## config.mk

```make
export PLATFORM = asap7
export DESIGN_NAME = i2c_arb
export DESIGN_NICKNAME = d
export VERILOG_FILES = /design/src/rtl/i2c_arb.sv
export SDC_FILE = /design/constraint.sdc
export NUM_CORES = 1
export LEC_CHECK = 0
export ABC_AREA = 1
export BUFFER_PORTS_ARGS = -buffer_cell BUFx2_ASAP7_75t_R
export CORE_UTILIZATION = 45
export CORNER = TC
export CTS_BUF_LIST = BUFx8_ASAP7_75t_R
export DETAILED_ROUTE_END_ITERATION = 7
export PLACE_DENSITY_LB_ADDON = 0.3
export REMOVE_ABC_BUFFERS = 1
export SETUP_SLACK_MARGIN = 5.0
export SKIP_CTS_REPAIR_TIMING = 1
export SLEW_MARGIN = 30
export SYNTH_ARGS = -nofsm -noshare
export SYNTH_HDL_FRONTEND = slang
export SYNTH_SLANG_ARGS = --single-unit
export TNS_END_PERCENT = 5
```

## constraint.sdc

```tcl
# times in ps, capacitances in fF
create_clock -name clk_i -period 300 [get_ports clk_i]
set_input_delay 0 -clock clk_i [delete_from_list [all_inputs] [get_ports clk_i]]
set_output_delay 0 -clock clk_i [all_outputs]
set_load 5 [all_outputs]
```

## src/rtl/i2c_arb.sv

```systemverilog
// Two-requester round-robin arbiter in front of a single I2C master.
// Holds one transaction in flight and re-issues NACKed commands after an idle gap.
module i2c_arb #(
    parameter int MAX_RETRY  = 2,
    parameter int GAP_CYCLES = 1000
) (
    input  logic       clk_i,
    input  logic       rst_ni,

    input  logic       req0_val_i,
    output logic       req0_rdy_o,
    input  logic [6:0] req0_daddr_i,
    input  logic [7:0] req0_addr_i,
    input  logic [7:0] req0_data_i,
    input  logic       req0_wen_i,

    input  logic       req1_val_i,
    output logic       req1_rdy_o,
    input  logic [6:0] req1_daddr_i,
    input  logic [7:0] req1_addr_i,
    input  logic [7:0] req1_data_i,
    input  logic       req1_wen_i,

    output logic       rsp0_val_o,
    output logic       rsp0_err_o,
    output logic [7:0] rsp0_data_o,
    input  logic       rsp0_rdy_i,

    output logic       rsp1_val_o,
    output logic       rsp1_err_o,
    output logic [7:0] rsp1_data_o,
    input  logic       rsp1_rdy_i,

    output logic       m_val_o,
    output logic [6:0] m_daddr_o,
    output logic [7:0] m_addr_o,
    output logic [7:0] m_data_o,
    output logic       m_wen_o,
    input  logic       m_rdy_i,

    input  logic       m_rsp_val_i,
    input  logic       m_rsp_err_i,
    input  logic [7:0] m_rsp_data_i,
    output logic       m_rsp_rdy_o,

    output logic       busy_o
);

    localparam int RW = (MAX_RETRY > 0) ? $clog2(MAX_RETRY + 1) : 1;
    localparam int GW = $clog2(GAP_CYCLES + 1);
    localparam logic [RW-1:0] RETRY_MAX = RW'(MAX_RETRY);
    localparam logic [GW-1:0] GAP_LOAD  = GW'(GAP_CYCLES - 1);

    localparam logic [2:0] S_IDLE  = 3'd0;
    localparam logic [2:0] S_ISSUE = 3'd1;
    localparam logic [2:0] S_WAIT  = 3'd2;
    localparam logic [2:0] S_GAP   = 3'd3;
    localparam logic [2:0] S_RESP  = 3'd4;

    logic [2:0]    state_q, state_d;
    logic          grant_q, grant_d;
    logic          last_grant_q, last_grant_d;
    logic [RW-1:0] retry_q, retry_d;
    logic [GW-1:0] gap_q, gap_d;
    logic [6:0]    daddr_q, daddr_d;
    logic [7:0]    addr_q, addr_d;
    logic [7:0]    wdata_q, wdata_d;
    logic          wen_q, wen_d;
    logic          err_q, err_d;
    logic [7:0]    rdata_q, rdata_d;
    logic          pick;

    // On a tie the requester that did not complete last wins.
    always_comb begin
        if (req0_val_i && req1_val_i) begin
            pick = ~last_grant_q;
        end else begin
            pick = req1_val_i;
        end
    end

    always_comb begin
        state_d      = state_q;
        grant_d      = grant_q;
        last_grant_d = last_grant_q;
        retry_d      = retry_q;
        gap_d        = gap_q;
        daddr_d      = daddr_q;
        addr_d       = addr_q;
        wdata_d      = wdata_q;
        wen_d        = wen_q;
        err_d        = err_q;
        rdata_d      = rdata_q;
        case (state_q)
            S_IDLE: begin
                if (req0_val_i || req1_val_i) begin
                    grant_d = pick;
                    daddr_d = pick ? req1_daddr_i : req0_daddr_i;
                    addr_d  = pick ? req1_addr_i  : req0_addr_i;
                    wdata_d = pick ? req1_data_i  : req0_data_i;
                    wen_d   = pick ? req1_wen_i   : req0_wen_i;
                    retry_d = '0;
                    state_d = S_ISSUE;
                end
            end
            S_ISSUE: begin
                if (m_rdy_i) begin
                    state_d = S_WAIT;
                end
            end
            S_WAIT: begin
                if (m_rsp_val_i) begin
                    err_d   = m_rsp_err_i;
                    rdata_d = m_rsp_data_i;
                    if (m_rsp_err_i && (retry_q < RETRY_MAX)) begin
                        retry_d = retry_q + 1'b1;
                        gap_d   = GAP_LOAD;
                        state_d = S_GAP;
                    end else begin
                        state_d = S_RESP;
                    end
                end
            end
            S_GAP: begin
                if (gap_q == '0) begin
                    state_d = S_ISSUE;
                end else begin
                    gap_d = gap_q - 1'b1;
                end
            end
            S_RESP: begin
                if (grant_q ? rsp1_rdy_i : rsp0_rdy_i) begin
                    last_grant_d = grant_q;
                    state_d      = S_IDLE;
                end
            end
            default: state_d = S_IDLE;
        endcase
    end

    always_ff @(posedge clk_i or negedge rst_ni) begin
        if (!rst_ni) begin
            state_q      <= S_IDLE;
            grant_q      <= 1'b0;
            last_grant_q <= 1'b1;
            retry_q      <= '0;
            gap_q        <= '0;
            daddr_q      <= '0;
            addr_q       <= '0;
            wdata_q      <= '0;
            wen_q        <= 1'b0;
            err_q        <= 1'b0;
            rdata_q      <= '0;
        end else begin
            state_q      <= state_d;
            grant_q      <= grant_d;
            last_grant_q <= last_grant_d;
            retry_q      <= retry_d;
            gap_q        <= gap_d;
            daddr_q      <= daddr_d;
            addr_q       <= addr_d;
            wdata_q      <= wdata_d;
            wen_q        <= wen_d;
            err_q        <= err_d;
            rdata_q      <= rdata_d;
        end
    end

    // Ready is gated by reset so nothing looks accepted while rst_ni is low.
    always_comb begin
        req0_rdy_o  = rst_ni && (state_q == S_IDLE) && req0_val_i && !pick;
        req1_rdy_o  = rst_ni && (state_q == S_IDLE) && req1_val_i && pick;
        m_val_o     = (state_q == S_ISSUE);
        m_daddr_o   = daddr_q;
        m_addr_o    = addr_q;
        m_data_o    = wdata_q;
        m_wen_o     = wen_q;
        m_rsp_rdy_o = (state_q == S_WAIT);
        busy_o      = (state_q != S_IDLE);
        rsp0_val_o  = (state_q == S_RESP) && !grant_q;
        rsp1_val_o  = (state_q == S_RESP) && grant_q;
        rsp0_err_o  = rsp0_val_o && err_q;
        rsp1_err_o  = rsp1_val_o && err_q;
        rsp0_data_o = rsp0_val_o ? rdata_q : 8'h00;
        rsp1_data_o = rsp1_val_o ? rdata_q : 8'h00;
    end

endmodule

```

==> results of run 1 <==
## layout make-up
| type | count | area, µm² |
|---|---|---|
| Tie cell | 50 | 2.19 |
| Clock inverter | 1 | 0.0729 |
| Sequential cell | 50 | 19.0 |
| Multi-Input combinational cell | 207 | 21.2 |
| Fill cell | 531 | 33.8 |
| Inverter | 53 | 2.51 |
| Tap cell | 72 | 2.10 |
| Timing Repair Buffer | 191 | 14.2 |
| Clock buffer | 6 | 1.05 |
## power groups by stage
| stage | logic, mW | clock network, mW | registers [mW] |
|---|---|---|---|
| floorplan | 0.479 | 0 | 0.368 |
| global placement | 0.638 | 0 | 0.363 |
| detailed placement | 0.645 | 0 | 0.365 |
| CTS | 0.646 | 0.133 | 0.361 |
| global route | 0.760 | 0.138 | 0.362 |
| finish | 0.726 | 0.132 | 0.358 |
## layout by cell type, fill, tap and decap left out, types with 6 or more instances in the layout
cell	netlist	routed
AO22x1	25	25
AND3x1	33	33
INVx1	49	49
BUFx2	15	174
BUFx8	0	6
BUFx3	1	17
NOR2x1	24	24
NAND2x1	19	19
AOI22x1	6	6
DFFASRHQNx1	50	50
TIEHIx1	1	50
OA21x2	27	27
AO21x1	16	16
OR2x2	24	24
AND2x2	9	9
## final timing paths
check	endpoint	slack, ps
min in group clk_i	rdata_q[4]$_DFFE_PN0P_	-0.8
setup / recovery	state_q[0]$_DFFE_PN0P_	21
setup reg to reg	state_q[0]$_DFFE_PN0P_	21
hold / removal	m_daddr_o[1]$_DFFE_PN0P_	-3
max in group asynchronous	last_grant_q$_DFFE_PN1P_	237
hold reg to reg	gap_q[9]$_DFFE_PN0P_	62
## cells by family (layout without fill, tap and decap cells)
| family | after synthesis | in the layout | share of synthesized area [%] |
|---|---|---|---|
| simple gates | 119 | 119 | 24.8 |
| flops | 50 | 50 | 42.9 |
| compound gates | 84 | 84 | 21.7 |
| other cells | 1 | 50 | 0.0990 |
| buf+inv | 71 | 251 | 9.01 |
| xor+xnor | 4 | 4 | 1.45 |
## cell usage after synthesis
library cell / count
AOI22x1: 6
XOR2x2: 2
INVx2: 2
OAI21x1: 5
NAND2x2: 2
AND3x1: 33
AOI21x1: 4
AO21x1: 16
AND4x1: 2
NAND2x1: 19
OA21x2: 27
INVx1: 49
BUFx2: 15
TIEHIx1: 1
BUFx6f: 2
NAND3x1: 4
NOR2x2: 2
INVx8: 1
AND2x2: 9
OR2x2: 24
DFFASRHQNx1: 50
XNOR2x2: 2
BUFx3: 1
NOR2x1: 24
AO31x2: 1
AO22x1: 25
INVx5: 1
## layer usage
layer	part of all wire, %	track usage (%)	routed length (µm)
M3	49	16.3	492
M2	33	16.8	325
M7	0	0	0
M6	0	0	0
M5	5.5	2.61	55
M4	12	4.77	120
## worst max-delay path, delay by kind of cell, from the launching register on
family / cells / cell delay (ps)
buffers and inverters: 1 / 32
flip-flops: 1 / 82
AND/OR/NAND/NOR: 7 / 145
## sequential cells by signal, indices dropped and copies added (netlist names), 2 cells and up
register and count:
m_daddr_o 7, state_q 3, retry_q 2, m_addr_o 8, rdata_q 8, m_data_o 8, gap_q 10
## through the flow
stage | instances | hold WS (ps)
floorplan | 360 | -26.7
global placement | 561 | 13.3
detailed placement | 561 | 14.3
CTS | 568 | -40.5
global route | 630 | 0.538
finish | 630 | -2.87
==> impl_metrics.csv, run 1 <==
group,metric,value,unit
clock_network,cts_tree,"built",
sta,finalHoldViolations,19,
clock_network,cts_buffer_depth,2,
synthesis,ys_ff_latch,50,
place,place_area,56.6,µm²
worst_setup_path,critical_path_required,333,ps
final_layout,area_growth,40.9,%
final_layout,fin_util,64.8,%
worst_setup_path,worstPathArrival,312,ps
global_routing,first_global_vias,3523,
sta,finalSetupViolCount,0,
final_layout,final_area,62.2,µm²
worst_setup_path,path_common_cell,"NAND2x1",
routing,num_vias,3737,
place,post-place-ws,21.3,ps
power_and_ir_drop,power.leakage,46.4,nW
floorplanning,core_area,96.1,µm²
power_and_ir_drop,switching_share,42.0,%
routing,vias_per_cell,5.93,
synthesis,ys_seq_area_share,42.9,%
synthesis,ys_types,27,
sta,fmaxAchievable,3.59,GHz
synthesis,yosysTopAreaCellShare,42.9,%
synthesis,synthCells,329,
status,violations,"negative hold slack",
power_and_ir_drop,seqPwrFrac,29.4,%
flow_run,cap_violations,0,
clock_network,root_buffer,"BUFx8",
routing,drt_iter0_markers,30,
routing,routed_wl,994,µm
clock_network,cts_made_buffers,5,
synthesis,ys_top_cells_by_area,"DFFASRHQNx1, AO22x1, AND3x1",
routing,drc,0,
place,hpwl,746,µm
worst_setup_path,criticalPathCategory,"register to register",
sta,maxSlewViolCount,0,
clock_network,cts_sinks,50,
clock_network,clk_latency,49,ps
sta,tightestPinTransition,107,ps
routing,final_antenna_net_count,0,
sta,finalCritPeriodShare,92.8,%
synthesis,syn-cell-area,44.2,µm²
worst_setup_path,critPathLaunch,"state_q[0]$_DFFE_PN0P_",
final_layout,drive_gt1_share,48.6,%
worst_setup_path,r2r-start,"state_q[0]$_DFFE_PN0P_",
floorplanning,fp.dieH,11.9,µm
power_and_ir_drop,power,1.22,mW
worst_setup_path,ff2ff_path_depth,8,
worst_setup_path,start_kind,"register",
routing,wire_per_inst,1.58,µm
worst_hold_path,hold_class,"input pin to async pin",
floorplanning,io-pin-count,114,
sta,holdWs,-2.87,ps
sta,min_period,279,ps
sta,setup_tns,0,ps
global_routing,gr-total-overflow,0,
place,gp_congestion,0.567,
power_and_ir_drop,internal_power,0.705,mW
power_and_ir_drop,ir_worst_vdd,5.20,mV
final_layout,diodes,0,
worst_setup_path,worst-path-max-fanout,15,
sta,rsz0062_at_grt,"false",
clock_network,h-tree-depth,2,
clock_network,clkTransAtPathRegs,18,ps
floorplanning,start_util,46.0,%
power_and_ir_drop,p_switching,0.511,mW
sta,clock_skew,3.00,ps
worst_setup_path,critPathCaptureType,"register",
sta,slew_headroom,66.6,%
floorplanning,die_area,142,µm²
floorplanning,placementRows,36,
final_layout,nets,623,
worst_setup_path,cp_cell_sequence,"NAND2x1 -> NOR2x2 -> BUFx3 -> NAND2x1 -> NAND2x1 -> NOR2x1 -> NAND3x1 -> NAND2x1",
synthesis,synth_warnings,1,
synthesis,postSynthAreaPerCell,0.134,µm²
worst_setup_path,slowest_delay,82,ps
global_routing,grt.total_usage,8.21,%
floorplanning,die_w,11.9,µm
routing,firstDrtPassIters,3,
status,status,"finished with violations",
place,io_buffers,113,
worst_setup_path,crit_slowest_cell,"DFFASRHQNx1",
power_and_ir_drop,clkPwrFrac,10.8,%
sta,layout_setup_ws,21.5,ps
global_routing,grt_pass1_wl,1500,µm
power_and_ir_drop,p_comb_share,59.7,%
synthesis,yosys.area.top_type,"DFFASRHQNx1",
power_and_ir_drop,p_per_area,19500,mW/mm²
global_routing,grt_max_degree,35,
Note: power is estimated with default switching activity, not from simulation.
==> inputs of run 2 (changes only) <==
--- a/config.mk
+++ b/config.mk
@@ -11,7 +11,7 @@
 export CORNER = TC
 export CTS_BUF_LIST = BUFx8_ASAP7_75t_R
 export DETAILED_ROUTE_END_ITERATION = 7
-export PLACE_DENSITY_LB_ADDON = 0.3
+export PLACE_DENSITY = 0.76
 export REMOVE_ABC_BUFFERS = 1
 export SETUP_SLACK_MARGIN = 5.0
 export SKIP_CTS_REPAIR_TIMING = 1
==> impl_metrics.csv, run 2 (synthesized netlist as in run 1, its figures left out) <==
group,metric,value,unit
status,status,"finished with violations",
status,violations,"negative hold slack",
power_and_ir_drop,power,1.22,mW
floorplanning,placementRows,36,
worst_setup_path,crit_slowest_cell,"DFFASRHQNx1",
clock_network,clkTransAtPathRegs,20,ps
floorplanning,die_area,142,µm²
flow_run,cap_violations,0,
sta,slew_headroom,62.0,%
final_layout,drive_gt1_share,48.8,%
sta,tightestPinTransition,122,ps
place,io_buffers,113,
sta,finalCritPeriodShare,95.1,%
global_routing,first_global_vias,3462,
floorplanning,die_w,11.9,µm
final_layout,diodes,0,
routing,drc,0,
sta,clock_skew,2.98,ps
power_and_ir_drop,power.leakage,46.5,nW
final_layout,final_common_cell,"BUFx2",
place,hpwl,748,µm
final_layout,fillers,503,
sta,rsz0062_at_grt,"true",
global_routing,gr-total-overflow,0,
power_and_ir_drop,p_per_area,19500,mW/mm²
clock_network,clk_latency,50,ps
final_layout,largest_register_ffs,10,
worst_setup_path,cp_cell_sequence,"NAND2x1 -> NOR2x2 -> BUFx3 -> NAND2x1 -> NAND2x1 -> NOR2x1 -> NAND3x1 -> NAND2x1",
worst_setup_path,critPathLaunch,"state_q[2]$_DFFE_PN0P_",
sta,maxSlewViolCount,0,
sta,finalSetupViolCount,0,
routing,vias_per_cell,5.90,
final_layout,regMostFlops,"gap_q",
worst_setup_path,criticalPathCategory,"register to register",
routing,final_antenna_net_count,0,
place,gp_congestion,0.584,
clock_network,h-tree-depth,2,
routing,routed_wl,1000,µm
floorplanning,core_area,96.1,µm²
worst_setup_path,slowest_delay,89,ps
worst_setup_path,critPathCaptureType,"register",
clock_network,cts_sinks,50,
floorplanning,fp.dieH,11.9,µm
routing,num_vias,3749,
worst_setup_path,worstPathArrival,319,ps
worst_setup_path,crit_family,"simple AND/OR/NAND/NOR gates",
global_routing,grt_max_degree,40,
power_and_ir_drop,ir_worst_vdd,6.13,mV
power_and_ir_drop,switching_share,42.8,%
power_and_ir_drop,p_switching,0.521,mW
sta,min_period,285,ps
power_and_ir_drop,clkPwrFrac,10.9,%
worst_hold_path,hold_class,"input pin to register",
floorplanning,start_util,46.0,%
floorplanning,io-pin-count,114,
sta,holdWs,-0.572,ps
clock_network,cts_tree,"built",
final_layout,nets,627,
routing,wl_m2,370,µm
routing,wl_m4,132,µm
worst_setup_path,start_kind,"register",
sta,fmaxAchievable,3.50,GHz
worst_setup_path,r2r-start,"state_q[2]$_DFFE_PN0P_",
power_and_ir_drop,seqPwrFrac,29.8,%
clock_network,root_buffer,"BUFx8",
routing,wire_per_inst,1.58,µm
worst_setup_path,critical_path_required,334,ps
power_and_ir_drop,p_comb_share,59.4,%
worst_setup_path,path_common_cell,"NAND2x1",
clock_network,cts_made_buffers,5,
routing,drt_iter0_markers,44,
power_and_ir_drop,internal_power,0.697,mW
clock_network,cts_buffer_depth,2,
final_layout,fin_util,65.1,%
worst_setup_path,worst-path-max-fanout,15,
worst_setup_path,crit_buf_inv,1,
worst_setup_path,critPathCapture,"state_q[1]$_DFFE_PN0P_",
sta,finalHoldViolations,5,
worst_setup_path,cp.depth,8,
final_layout,mostFrequentLayoutCells,"BUFx2, INVx1, DFFASRHQNx1, TIEHIx1, AND3x1",
global_routing,grt_pass1_wl,1550,µm
final_layout,area_growth,41.6,%
global_routing,grt.total_usage,8.47,%
worst_setup_path,rrSetupSlack,15,ps
routing,wl_m3,467,µm
worst_setup_path,regToRegEndpoint,"state_q[1]$_DFFE_PN0P_",
routing,firstDrtPassIters,3,
worst_setup_path,ff2ff_path_depth,8,
## run 2: cell count changes in the layout (fill, tap and decap cells not counted)
cell   change
BUFx3      -1
BUFx8      -1
BUFx2      +5
INVx3      -1
INVx6      +1
INVx1      +1
INVx5      +1
## run 2: final cells by class
type	instances	area, µm²	area share, %
Tap cell	72	2.10	3.36
Timing Repair Buffer	195	14.4	23.1
Sequential cell	50	19.0	30.3
Inverter	53	2.51	4.01
Clock buffer	5	0.875	1.40
Tie cell	50	2.19	3.50
Multi-Input combinational cell	207	21.2	33.9
Clock inverter	3	0.262	0.420
## run 2: worst min path at each step
stage | cells after the start | startpoint | endpoint
final | 3 | m_rsp_val_i | rdata_q[2]$_DFFE_PN0P_
after floorplan | 0 | rst_ni | last_grant_q$_DFFE_PN1P_
after global placement | 1 | rst_ni | gap_q[2]$_DFFE_PN0P_
after detailed placement | 1 | rst_ni | gap_q[2]$_DFFE_PN0P_
after global routing | 4 | m_rsp_data_i[4] | rdata_q[4]$_DFFE_PN0P_
after CTS | 1 | rst_ni | gap_q[5]$_DFFE_PN0P_
## run 2: metrics by stage
step                      cells  setup TNS, ps  hold WS, ps  setup WS (ps)  cell area [µm²]
after floorplan             360          -1172        -26.7          -61.8             44.8
after global placement      560              0         7.63           24.6             56.5
after detailed placement    560              0         8.02           14.4             56.5
after CTS                   568              0        -47.9           5.58             57.6
after global routing        635              0       -0.653          0.192             62.5
final                       635              0       -0.572           14.6             62.5
## run 2: metal layers
layer / track usage (%) / vias up / share of wire [%]
M1: - / 1487 / -
M3: 15.9 / 230 / 47
M5: 2.19 / 0 / 3.1
M6: 0 / 0 / 0
M2: 18.7 / 1983 / 37
M4: 4.97 / 49 / 13
M7: 0 / - / 0
## run 2: power by group through the flow
stage,clock [mW],combinational [mW],sequential [mW]
2_1_floorplan,0,0.479,0.368
3_5_place_dp,0,0.639,0.369
6_report,0.132,0.723,0.363
4_1_cts,0.134,0.641,0.365
3_3_place_gp,0,0.632,0.367
5_1_grt,0.140,0.757,0.367
## run 2: tightest hold or removal path, delay by kind of cell
kind            cells  cell delay [ps]
simple gates        1               21
buf+inv             1               26
compound gates      1               17
